### config.mk
export PLATFORM = asap7
export DESIGN_NAME = adder_2_sweep_eval
export DESIGN_NICKNAME = d
export VERILOG_FILES = /design/src/rtl/adder_2_sweep_eval.sv
export SDC_FILE = /design/constraint.sdc
export NUM_CORES = 1
export LEC_CHECK = 0
export BUFFER_PORTS_ARGS = -buffer_cell BUFx2_ASAP7_75t_R
export CORE_UTILIZATION = 35
export CORNER = TC
export CTS_CLUSTER_SIZE = 25
export DETAILED_ROUTE_END_ITERATION = 8
export PLACE_DENSITY_LB_ADDON = 0.3
export SETUP_SLACK_MARGIN = 30.0
export SYNTH_ARGS = -nofsm -noshare
export SYNTH_HDL_FRONTEND = slang
export SYNTH_SLANG_ARGS = --single-unit
### constraint.sdc
# times in ps, capacitances in fF
create_clock -name clk -period 1090 [get_ports clk]
set_clock_uncertainty 15 [all_clocks]
set_input_delay 218 -clock clk [delete_from_list [all_inputs] [get_ports clk]]
set_output_delay 218 -clock clk [all_outputs]
set_load 1 [all_outputs]
### src/rtl/adder_2_sweep_eval.sv
// Exhaustive 128-vector error evaluator for the 7-in/4-out approximate adder.
// Optional worst-vector capture: define SWEEP_EVAL_WCE_CAPTURE_EN.
module adder_2_sweep_eval #(
   parameter int unsigned SETTLE = 0
) (
   input  logic        clk,
   input  logic        rst_n,
   input  logic        start,
   input  logic        abort,
   output logic [6:0]  vec_o,
   input  logic [3:0]  approx_i,
   output logic        busy,
   output logic        done,
   output logic [7:0]  err_count,
   output logic [3:0]  max_ed,
   output logic [10:0] sum_ed,
   output logic [6:0]  worst_vec
);

   typedef enum logic [1:0] {
      S_IDLE   = 2'd0,
      S_DRIVE  = 2'd1,
      S_SAMPLE = 2'd2,
      S_DONE   = 2'd3
   } state_t;

   localparam logic [3:0] SETTLE_C = 4'(SETTLE);

   // Reference sum: operand bits are interleaved across the adder pins.
   function automatic logic [3:0] exact_sum(input logic [6:0] v);
      logic [3:0] a;
      logic [3:0] b;
      a = {1'b0, v[1], v[2], v[0]};
      b = {1'b0, v[4], v[5], v[3]};
      return a + b + {3'b000, v[6]};
   endfunction

   function automatic logic [3:0] err_dist(input logic [3:0] ex, input logic [3:0] ap);
      logic signed [4:0] d;
      d = $signed({1'b0, ex}) - $signed({1'b0, ap});
      return d[4] ? 4'(-d) : d[3:0];
   endfunction

   state_t      r_state, w_state_nxt;
   logic [6:0]  r_vec, w_vec_nxt;
   logic [3:0]  r_wait, w_wait_nxt;
   logic        r_busy, w_busy_nxt;
   logic        r_done, w_done_nxt;
   logic [7:0]  r_err_cnt, w_err_cnt_nxt;
   logic [3:0]  r_max_ed, w_max_ed_nxt;
   logic [10:0] r_sum_ed, w_sum_ed_nxt;
   logic [3:0]  w_exact;
   logic [3:0]  w_ed;
`ifdef SWEEP_EVAL_WCE_CAPTURE_EN
   logic [6:0]  r_worst, w_worst_nxt;
`endif

   assign w_exact = exact_sum(r_vec);
   assign w_ed    = err_dist(w_exact, approx_i);

   // Next-state, sweep control and accumulator update.
   always_comb begin
      w_state_nxt   = r_state;
      w_vec_nxt     = r_vec;
      w_wait_nxt    = r_wait;
      w_done_nxt    = 1'b0;
      w_err_cnt_nxt = r_err_cnt;
      w_max_ed_nxt  = r_max_ed;
      w_sum_ed_nxt  = r_sum_ed;
`ifdef SWEEP_EVAL_WCE_CAPTURE_EN
      w_worst_nxt   = r_worst;
`endif
      case (r_state)
         S_IDLE, S_DONE: begin
            if (start) begin
               w_state_nxt   = S_DRIVE;
               w_vec_nxt     = 7'd0;
               w_wait_nxt    = SETTLE_C;
               w_err_cnt_nxt = 8'd0;
               w_max_ed_nxt  = 4'd0;
               w_sum_ed_nxt  = 11'd0;
`ifdef SWEEP_EVAL_WCE_CAPTURE_EN
               w_worst_nxt   = 7'd0;
`endif
            end else begin
               w_state_nxt = r_state;
            end
         end
         S_DRIVE: begin
            if (abort) begin
               w_state_nxt = S_IDLE;
               w_vec_nxt   = 7'd0;
            end else if (r_wait == 4'd0) begin
               w_state_nxt = S_SAMPLE;
            end else begin
               w_wait_nxt = r_wait - 4'd1;
            end
         end
         S_SAMPLE: begin
            // Abort discards this cycle's sample entirely.
            if (abort) begin
               w_state_nxt = S_IDLE;
               w_vec_nxt   = 7'd0;
            end else begin
               w_err_cnt_nxt = r_err_cnt + {7'd0, (w_ed != 4'd0)};
               w_sum_ed_nxt  = r_sum_ed + {7'd0, w_ed};
               if (w_ed > r_max_ed) begin
                  w_max_ed_nxt = w_ed;
`ifdef SWEEP_EVAL_WCE_CAPTURE_EN
                  w_worst_nxt  = r_vec;
`endif
               end else begin
                  w_max_ed_nxt = r_max_ed;
               end
               if (r_vec == 7'd127) begin
                  w_state_nxt = S_DONE;
                  w_done_nxt  = 1'b1;
               end else begin
                  w_state_nxt = S_DRIVE;
                  w_vec_nxt   = r_vec + 7'd1;
                  w_wait_nxt  = SETTLE_C;
               end
            end
         end
         default: begin
            w_state_nxt = S_IDLE;
            w_vec_nxt   = 7'd0;
         end
      endcase
      w_busy_nxt = (w_state_nxt == S_DRIVE) || (w_state_nxt == S_SAMPLE);
   end

   // State and registered outputs.
   always_ff @(posedge clk or negedge rst_n) begin
      if (!rst_n) begin
         r_state   <= S_IDLE;
         r_vec     <= 7'd0;
         r_wait    <= 4'd0;
         r_busy    <= 1'b0;
         r_done    <= 1'b0;
         r_err_cnt <= 8'd0;
         r_max_ed  <= 4'd0;
         r_sum_ed  <= 11'd0;
      end else begin
         r_state   <= w_state_nxt;
         r_vec     <= w_vec_nxt;
         r_wait    <= w_wait_nxt;
         r_busy    <= w_busy_nxt;
         r_done    <= w_done_nxt;
         r_err_cnt <= w_err_cnt_nxt;
         r_max_ed  <= w_max_ed_nxt;
         r_sum_ed  <= w_sum_ed_nxt;
      end
   end

`ifdef SWEEP_EVAL_WCE_CAPTURE_EN
   // First vector that reached the current worst error distance.
   always_ff @(posedge clk or negedge rst_n) begin
      if (!rst_n) begin
         r_worst <= 7'd0;
      end else begin
         r_worst <= w_worst_nxt;
      end
   end
   assign worst_vec = r_worst;
`else
   assign worst_vec = 7'd0;
`endif

   assign vec_o     = r_vec;
   assign busy      = r_busy;
   assign done      = r_done;
   assign err_count = r_err_cnt;
   assign max_ed    = r_max_ed;
   assign sum_ed    = r_sum_ed;

endmodule

==> results of run 1 <==
cells in the final DEF, fill, tap and decap left out, types with 2 or more instances in the layout:
master / synthesis / routed
INVx1: 50 / 50
BUFx2: 14 / 44
DFFASRHQNx1: 38 / 38
TIEHIx1: 1 / 38
AO21x1: 24 / 24
OAI21x1: 16 / 16
AND2x2: 13 / 13
OA21x2: 12 / 12
XNOR2x2: 11 / 11
OR3x1: 11 / 11
AND3x1: 10 / 10
NAND2x1: 9 / 9
MAJx2: 8 / 8
OR2x2: 7 / 7
TIELOx1: 1 / 7
NOR2x1: 6 / 6
AO32x1: 6 / 6
AOI21x1: 5 / 5
FAx1: 5 / 5
OA211x2: 3 / 3
AO221x1: 3 / 3
XOR2x2: 2 / 2
OR4x1: 2 / 2
AND4x1: 2 / 2
OAI22x1: 2 / 2
AO31x2: 2 / 2
AOI22x1: 2 / 2
BUFx10: 0 / 2
layout make-up:
type | instances | area (sq um) | area share
Sequential cell | 38 | 14.4 | 0.327
Multi-Input combinational cell | 173 | 19.6 | 0.444
Clock buffer | 7 | 0.773 | 0.0175
Tie cell | 45 | 1.97 | 0.0447
Inverter | 50 | 2.19 | 0.0497
Tap cell | 76 | 2.22 | 0.0503
Timing Repair Buffer | 40 | 2.93 | 0.0666
power groups by stage:
stage	Combinational [W]	Clock, W	Sequential (W)
finish	0.000116	0.0000257	0.0000534
global route	0.000122	0.0000274	0.0000544
CTS	0.000116	0.0000262	0.0000535
detailed placement	0.000116	0	0.0000546
global placement	0.000115	0	0.0000544
floorplan	0.000102	0	0.0000516
state kept, by name (all words and copies together), names as in the netlist:
register	cells
err_count	8
busy	1
r_wait	4
vec_o	7
max_ed	4
sum_ed	11
done	1
r_state	2
worst paths after layout:
check,startpoint,endpoint,slack [ps],cells after the start
min in group asynchronous,rst_n,err_count[1]$_DFFE_PN0P_,172,1
worst max-delay path,approx_i[1],sum_ed[9]$_DFFE_PN0P_,374,12
worst max register to register,vec_o[5]$_DFFE_PN0P_,sum_ed[9]$_DFFE_PN0P_,448,11
worst min register to register,r_wait[3]$_DFFE_PN0P_,r_wait[3]$_DFFE_PN0P_,42,1
worst min-delay path,r_wait[3]$_DFFE_PN0P_,r_wait[3]$_DFFE_PN0P_,42,1
max in group asynchronous,rst_n,vec_o[2]$_DFFE_PN0P_,847,1
cell families (layout without fill, tap and decap cells):
logic type | after synthesis | after routing | share of synthesized area
other cells | 2 | 45 | 0.00234
compound gates | 78 | 78 | 0.238
flops | 38 | 38 | 0.385
xor+xnor | 14 | 14 | 0.0604
fa+ha+maj | 13 | 13 | 0.0553
simple gates | 68 | 68 | 0.169
buf+inv | 66 | 97 | 0.0904
metal layers:
layer / global-route usage / wire length, um / up-vias
M1: - / - / 1012
M2: 0.130 / 272 / 1448
M3: 0.113 / 325 / 136
M4: 0.0230 / 68 / 30
M5: 0.0153 / 23 / 0
M6: 0 / 0 / 0
M7: 0 / 0 / -
per-stage QoR:
| stage | hold slack [ps] | cell area [sq um] |
|---|---|---|
| final | 42.0 | 44.0 |
| after global routing | 46.0 | 44.0 |
| after CTS | 42.4 | 44.0 |
| after detailed placement | 44.2 | 43.3 |
| after global placement | 43.7 | 43.3 |
| after floorplan | 41.6 | 39.3 |
==> summary.txt, run 1 <==
Floorplanning
  – Core Box Area: 106 sq um
  – Die X: 12.3 um
  – I/O pin count: 47
  – Chip height: 12.3 um
  – Core Rows: 38
  – Initial core utilization: 0.354
  – Die area: 152 sq um

Global routing
  – Global-route wire length before repair: 1140 um
  – Largest net degree at the start of global routing: 39
  – Vias in the first global route: 2477
  – GR Overflow Total: 0
  – Total global-route track usage: 0.0574

Synthesis
  – Synthesized area: 37.4 sq um
  – Post-synth cell types: 40
  – Yosys warnings: 1
  – Async SR Flop Fraction: 1.00
  – Leading area contributor after synthesis: DFFASRHQNx1
  – Avg Cell Area, Syn: 0.134 sq um
  – Area contributors post-synth: DFFASRHQNx1, INVx1, AO21x1, OAI21x1, XNOR2x2
  – Post-synthesis sequential area ratio: 0.385
  – Top cell type's share of synthesized area: 0.385
  – Synth Register Bits: 38
  – Count leader, synth: INVx1
  – Post-synth top cells: INVx1, DFFASRHQNx1, AO21x1
  – Cells after synthesis: 279
  – Top FF cell, synth: DFFASRHQNx1

Clock tree
  – CTS Hold Buffers Added: 0
  – CTS tree: done
  – CTS clk-pin slew, worst paths: 34 ps
  – Post-CTS Setup Inserts: 0
  – Worst-Skew Late Latency: 54 ps
  – CTS Buf Count: 5
  – CTS sink count: 38
  – Number of H-tree levels: 2
  – PostCTS Resize Cnt: 0
  – Root Driver: BUFx2
  – Clock tree buffer depth: 2

Placed design
  – Input/output buffers: 39
  – Setup WS pre-CTS: 310 ps
  – Cell total after placement: 422
  – Routability Congestion: 0.560
  – Dpl hpwl: 540 um

Job
  – Maxcap violations: 0

Layout
  – Final Non-Filler Cells: 429
  – Final nets: 366
  – Diode count: 0
  – Finished Core Util: 0.416
  – P&R area growth vs syn: 17.6%
  – # fillers: 565
  – Share of layout cells above drive strength 1: 0.317

Worst setup path
  – Setup CP Type: primary input to register
  – Worst-path fanout max: 7
  – Largest delay share family, worst path: adder cells
  – Crit-path max cell delay: 156 ps
  – Worst setup SP type: primary input
  – Crit. End Element: register
  – Crit path cell chain: BUFx2, FAx1, INVx1, FAx1, NOR2x1, INVx1, NOR2x1, OR2x4, XNOR2x2, MAJx2, OR4x1, AOI21x1
  – CP bufs+invs: 3
  – CP required: 1111 ps
  – Slowest CP cell: FAx1
  – Crit path DAT: 736 ps

Power
  – Psw: 0.0000864 W
  – Int Pwr: 0.000108 W
  – Total power: 0.000195 W
  – Worst vdd ir: 1.21 mV
  – Sw frac: 0.444
  – Pwr Density: 4420 nW/um^2
  – Leak pwr: 31.4 nW
  – Combinational share of power: 0.594
  – Flop pwr share: 0.274
  – Clock network power share: 0.132

Status
  – Status: complete, no violations

Timing
  – Achievable Freq: 1.40 GHz
  – RSZ-0062 raised after global routing: false
  – Rel. slew slack: 0.353
  – # setup viols final: 0
  – Setup ws final: 374 ps
  – Setup TNS: 0 ps
  – Slew @ Worst Pin: 207 ps
  – Tmin final: 716 ps
  – Pins Over Slew Limit: 0
  – Fin crit share: 0.656
  – Final hold vios: 0

Routing
  – DR vias: 2626
  – Number of nets with antenna violations after routing: 0
  – Residual DRC count: 0
  – Initial DRC Count: 65
  – DRT Pass-1 Iters: 4
  – Via-to-Cell Ratio: 6.12
  – Drt wl/cell: 1.61 um
  – Final wirelength: 689 um

Min path
  – Hold Path Class: register to register
(Power assumes the default switching activity.)
==> inputs of run 2 (changes only) <==
==> constraint.sdc (replaced) <==
# times in ps, capacitances in fF
create_clock -name clk -period 590 [get_ports clk]
set_clock_uncertainty 15 [all_clocks]
set_input_delay 118 -clock clk [delete_from_list [all_inputs] [get_ports clk]]
set_output_delay 118 -clock clk [all_outputs]
set_load 1 [all_outputs]
==> summary.txt, run 2 (synthesized netlist as in run 1, its figures left out) <==
Routing
  – Post-route M2 wirelength: 278 um
  – DR vias: 2711
  – Final wirelength: 724 um
  – M4 routed WL: 59 um
  – DRT Pass-1 Iters: 2
  – Via-to-Cell Ratio: 6.18
  – M3 Routed Length: 368 um
  – Residual DRC count: 0
  – Number of nets with antenna violations after routing: 0
  – Drt wl/cell: 1.65 um
  – Initial DRC Count: 68

Job
  – Maxcap violations: 0

Global routing
  – GR Overflow Total: 0
  – Largest net degree at the start of global routing: 39
  – Vias in the first global route: 2475
  – Total global-route track usage: 0.0592
  – Global-route wire length before repair: 1180 um

Layout
  – # fillers: 579
  – Sequential cell area: 14.4 sq um
  – P&R area growth vs syn: 19.5%
  – Final Non-Filler Cells: 439
  – Commonest non-fill, non-tap cell in the layout: INVx1
  – Multi-input gate area: 19.6 sq um
  – Diode count: 0
  – Most frequent cells in the layout: INVx1, BUFx2, DFFASRHQNx1, TIEHIx1, AO21x1
  – Final Cell Area: 44.7 sq um
  – Max reg flops: 11
  – Final nets: 375
  – Share of layout cells above drive strength 1: 0.336

Clock tree
  – Root Driver: BUFx2
  – Number of H-tree levels: 2
  – Worst-Skew Late Latency: 56 ps
  – PostCTS Resize Cnt: 0
  – Clock tree buffer depth: 2
  – CTS clk-pin slew, worst paths: 41 ps
  – CTS sink count: 38
  – CTS tree: done
  – CTS Buf Count: 5

Worst setup path
  – CP required: 612 ps
  – CP bufs+invs: 2
  – Crit path cell chain: FAx1, INVx1, FAx1, MAJx2, MAJx2, OR2x2, XNOR2x2, FAx1, INVx1, MAJx2, MAJx2, AO32x1, AOI21x1
  – Crit. End Element: register
  – Crit-path max cell delay: 78 ps
  – Largest delay share family, worst path: adder cells
  – Worst setup SP type: register
  – Worst-path fanout max: 6
  – Setup CP Type: register to register
  – Crit path DAT: 559 ps
  – CP dominant cell by count: MAJx2
  – Slowest CP cell: DFFASRHQNx1

Timing
  – Slew @ Worst Pin: 166 ps
  – RSZ-0062 raised after global routing: false
  – Setup ws final: 53.2 ps
  – Tmin final: 537 ps
  – Pins Over Slew Limit: 0
  – Rel. slew slack: 0.480
  – Final hold slack: 41.9 ps
  – Achievable Freq: 1.86 GHz
  – Setup TNS: 0 ps
  – Fin crit share: 0.910
  – # setup viols final: 0
  – Final hold vios: 0

Floorplanning
  – Chip height: 12.3 um
  – Core Rows: 38
  – Die X: 12.3 um
  – Initial core utilization: 0.354
  – I/O pin count: 47
  – Core Box Area: 106 sq um
  – Die area: 152 sq um

Power
  – Worst vdd ir: 2.24 mV
  – Leak pwr: 32.6 nW
  – Pwr Density: 8060 nW/um^2

Placed design
  – Setup WS pre-CTS: -5.25 ps
  – Input/output buffers: 39
  – Dpl hpwl: 555 um
  – DP Area: 43.8 sq um
  – Routability Congestion: 0.549
  – Cell total after placement: 428

Min path
  – Hold Path Class: register to register

Status
  – Status: complete, no violations
run 2: final timing paths:
check	slack, ps	to	from	cells after the start
max in group asynchronous	453	max_ed[2]$_DFFE_PN0P_	rst_n	1
min in group asynchronous	71	err_count[2]$_DFFE_PN0P_	rst_n	1
min reg2reg	42	r_wait[3]$_DFFE_PN0P_	r_wait[3]$_DFFE_PN0P_	1
max	53	sum_ed[9]$_DFFE_PN0P_	vec_o[5]$_DFFE_PN0P_	13
max reg2reg	53	sum_ed[9]$_DFFE_PN0P_	vec_o[5]$_DFFE_PN0P_	13
min	42	r_wait[3]$_DFFE_PN0P_	r_wait[3]$_DFFE_PN0P_	1
run 2: worst register-to-register path, stage delays in order (launching register included):
cell and delay, ps:
DFFASRHQNx1 78, FAx1 78, INVx1 28, FAx1 25, MAJx2 32, MAJx2 27, OR2x2 29, XNOR2x2 32
FAx1 39, INVx1 16, MAJx2 29, MAJx2 37, AO32x1 39, AOI21x1 14
run 2: repair_timing:
action                                  4_1_cts  5_1_grt
hold buffers                                  0        0
setup buffers                                 1        2
pin swaps                                     0        2
endpoints found under the setup margin        1        3
run 2: metal layers:
metal  global-route usage  up-vias  share of wire
M2                  0.132     1521           0.38
M6                      0        0              0
M3                  0.122      133           0.51
M4                 0.0212       26          0.081
M1                      -     1031              -
M5                 0.0131        0          0.025
M7                      0        -              0
run 2: power breakdown:
| group | switching [W] | internal, W |
|---|---|---|
| logic | 0.000117 | 0.000108 |
| clock network | 0.0000284 | 0.0000110 |
| registers | 0.0000215 | 0.0000751 |
| total | 0.000166 | 0.000194 |
run 2: cell type report:
| cell class | count | share of cell area |
|---|---|---|
| Inverter | 50 | 0.0489 |
| Tap cell | 76 | 0.0496 |
| Clock buffer | 5 | 0.00815 |
| Sequential cell | 38 | 0.322 |
| Tie cell | 45 | 0.0440 |
| Clock inverter | 3 | 0.00554 |
| Timing Repair Buffer | 49 | 0.0844 |
| Multi-Input combinational cell | 173 | 0.437 |
run 2: per-stage QoR:
step	util	power (W)
after floorplan	-	0.000283
after global placement	0.414	0.000318
after detailed placement	0.414	0.000320
after CTS	0.421	0.000358
after global routing	0.423	0.000376
final	0.423	0.000360
==> inputs of run 3 (changes only) <==
==> constraint.sdc (replaced) <==
# times in ps, capacitances in fF
create_clock -name clk -period 580 [get_ports clk]
set_clock_uncertainty 15 [all_clocks]
set_input_delay 29 -clock clk [delete_from_list [all_inputs] [get_ports clk]]
set_output_delay 29 -clock clk [all_outputs]
set_load 1 [all_outputs]
==> summary.txt, run 3 (synthesized netlist as in run 1, its figures left out) <==
Routing
  – DR vias: 2770
  – Initial DRC Count: 47
  – DRT Pass-1 Iters: 4
  – Drt wl/cell: 1.63 um
  – Number of nets with antenna violations after routing: 0
  – Final wirelength: 733 um
  – Residual DRC count: 0
  – Via-to-Cell Ratio: 6.16

Status
  – Status: complete, no violations

Power
  – Sw frac: 0.440
  – Psw: 0.000166 W
  – Clock network power share: 0.131
  – Pwr Density: 8250 nW/um^2
  – Worst vdd ir: 2.78 mV
  – Flop pwr share: 0.258
  – Leak pwr: 34.3 nW
  – Int Pwr: 0.000211 W
  – Combinational share of power: 0.611

Clock tree
  – CTS Buf Count: 5
  – Root Driver: BUFx2
  – Worst-Skew Late Latency: 55 ps
  – CTS clk-pin slew, worst paths: 36 ps
  – Number of H-tree levels: 2
  – CTS sink count: 38
  – PostCTS Resize Cnt: 0
  – Clock tree buffer depth: 2
  – CTS tree: done

Placed design
  – DP Area: 44.0 sq um
  – Cell total after placement: 430
  – Dpl hpwl: 553 um
  – Routability Congestion: 0.537
  – Input/output buffers: 39

Worst setup path
  – Worst setup SP type: register
  – Setup CP Type: register to register
  – Crit path DAT: 544 ps
  – Crit. End Element: register
  – Worst-path fanout max: 6
  – CP required: 601 ps

Global routing
  – Global-route wire length before repair: 1210 um
  – GR Overflow Total: 0
  – Largest net degree at the start of global routing: 39
  – Vias in the first global route: 2609
  – Total global-route track usage: 0.0602

Timing
  – Setup TNS: 0 ps
  – Final hold vios: 0
  – # setup viols final: 0
  – RSZ-0062 raised after global routing: false
  – Rel. slew slack: 0.466
  – Fin crit share: 0.901
  – Achievable Freq: 1.91 GHz
  – Slew @ Worst Pin: 171 ps
  – Tmin final: 523 ps
  – Pins Over Slew Limit: 0
  – Final hold slack: 3.89 ps

Floorplanning
  – Die X: 12.3 um
  – Core Rows: 38
  – I/O pin count: 47
  – Initial core utilization: 0.354
  – Core Box Area: 106 sq um
  – Chip height: 12.3 um
  – Die area: 152 sq um

Layout
  – Diode count: 0
  – Finished Core Util: 0.432
  – Final Non-Filler Cells: 450
  – Commonest non-fill, non-tap cell in the layout: INVx1
  – Final Cell Area: 45.8 sq um
  – Max reg flops: 11
  – P&R area growth vs syn: 22.3%
  – Final nets: 386
  – Share of layout cells above drive strength 1: 0.356
  – Most frequent cells in the layout: INVx1, BUFx2, DFFASRHQNx1, TIEHIx1, AO21x1

Min path
  – Hold Path Class: primary input to asynchronous set/reset pin

Job
  – Maxcap violations: 0
[run 3: area by class of cell]
type / count / area, sq um
tap: 76 / 2.22
clock buffer: 8 / 0.816
tie: 45 / 1.97
multi-input combinational: 173 / 19.6
inverter: 50 / 2.19
fill: 584 / 60.1
timing repair buffer: 60 / 4.62
sequential: 38 / 14.4
[run 3: final timing paths]
kind                                     endpoint                   from  slack [ps]  cells after the start
setup reg to reg            sum_ed[9]$_DFFE_PN0P_   vec_o[2]$_DFFE_PN0P_          57                     13
hold reg to reg             r_wait[3]$_DFFE_PN0P_  r_wait[3]$_DFFE_PN0P_          42                      1
hold / removal             sum_ed[10]$_DFFE_PN0P_                  rst_n           4                      2
setup / recovery            sum_ed[9]$_DFFE_PN0P_   vec_o[2]$_DFFE_PN0P_          57                     13
min in group clk            sum_ed[9]$_DFFE_PN0P_                  start           4                      4
max in group asynchronous    vec_o[1]$_DFFE_PN0P_                  rst_n         512                      2
[run 3: power by group through the flow]
stage	Combinational, W	Sequential (W)	Clock (W)
6_report	0.000231	0.0000973	0.0000495
5_1_grt	0.000244	0.0000988	0.0000523
4_1_cts	0.000229	0.0000974	0.0000502
3_5_place_dp	0.000224	0.0000996	0
3_3_place_gp	0.000223	0.0000993	0
2_1_floorplan	0.000191	0.0000969	0
[run 3: critical path, stage by stage, from the launching register on]
cell and delay, ps:
DFFASRHQNx1 75, FAx1 59, INVx1 24, FAx1 27
MAJx2 34, MAJx2 29, OR2x2 28, XNOR2x2 32
FAx1 43, INVx1 20, MAJx2 33, MAJx2 36
AO32x1 35, AOI21x1 13
[run 3: per-stage QoR]
stage | setup WS (ps) | total power (W)
finish | 57.5 | 0.000378
global route | 32.5 | 0.000395
CTS | 32.8 | 0.000376
detailed placement | 20.1 | 0.000324
global placement | 33.3 | 0.000322
floorplan | 30.7 | 0.000288
[run 3: repair_timing]
action | 4_1_cts | 5_1_grt
setup buffers | 4 | 4
gates cloned | 0 | 0
endpoints found under the setup margin | 4 | 6
pin swaps | 2 | 5
hold endpoints to repair | 41 | 0
hold buffers | 4 | 0
[run 3: routing by layer]
layer  wire length, um  global-route usage  vias up
M4                  56              0.0217       32
M6                   0                   0        0
M1                   -                   -     1054
M5                  23              0.0156        2
M7                   0                   0        -
M3                 371               0.127      110
M2                 281               0.129     1572
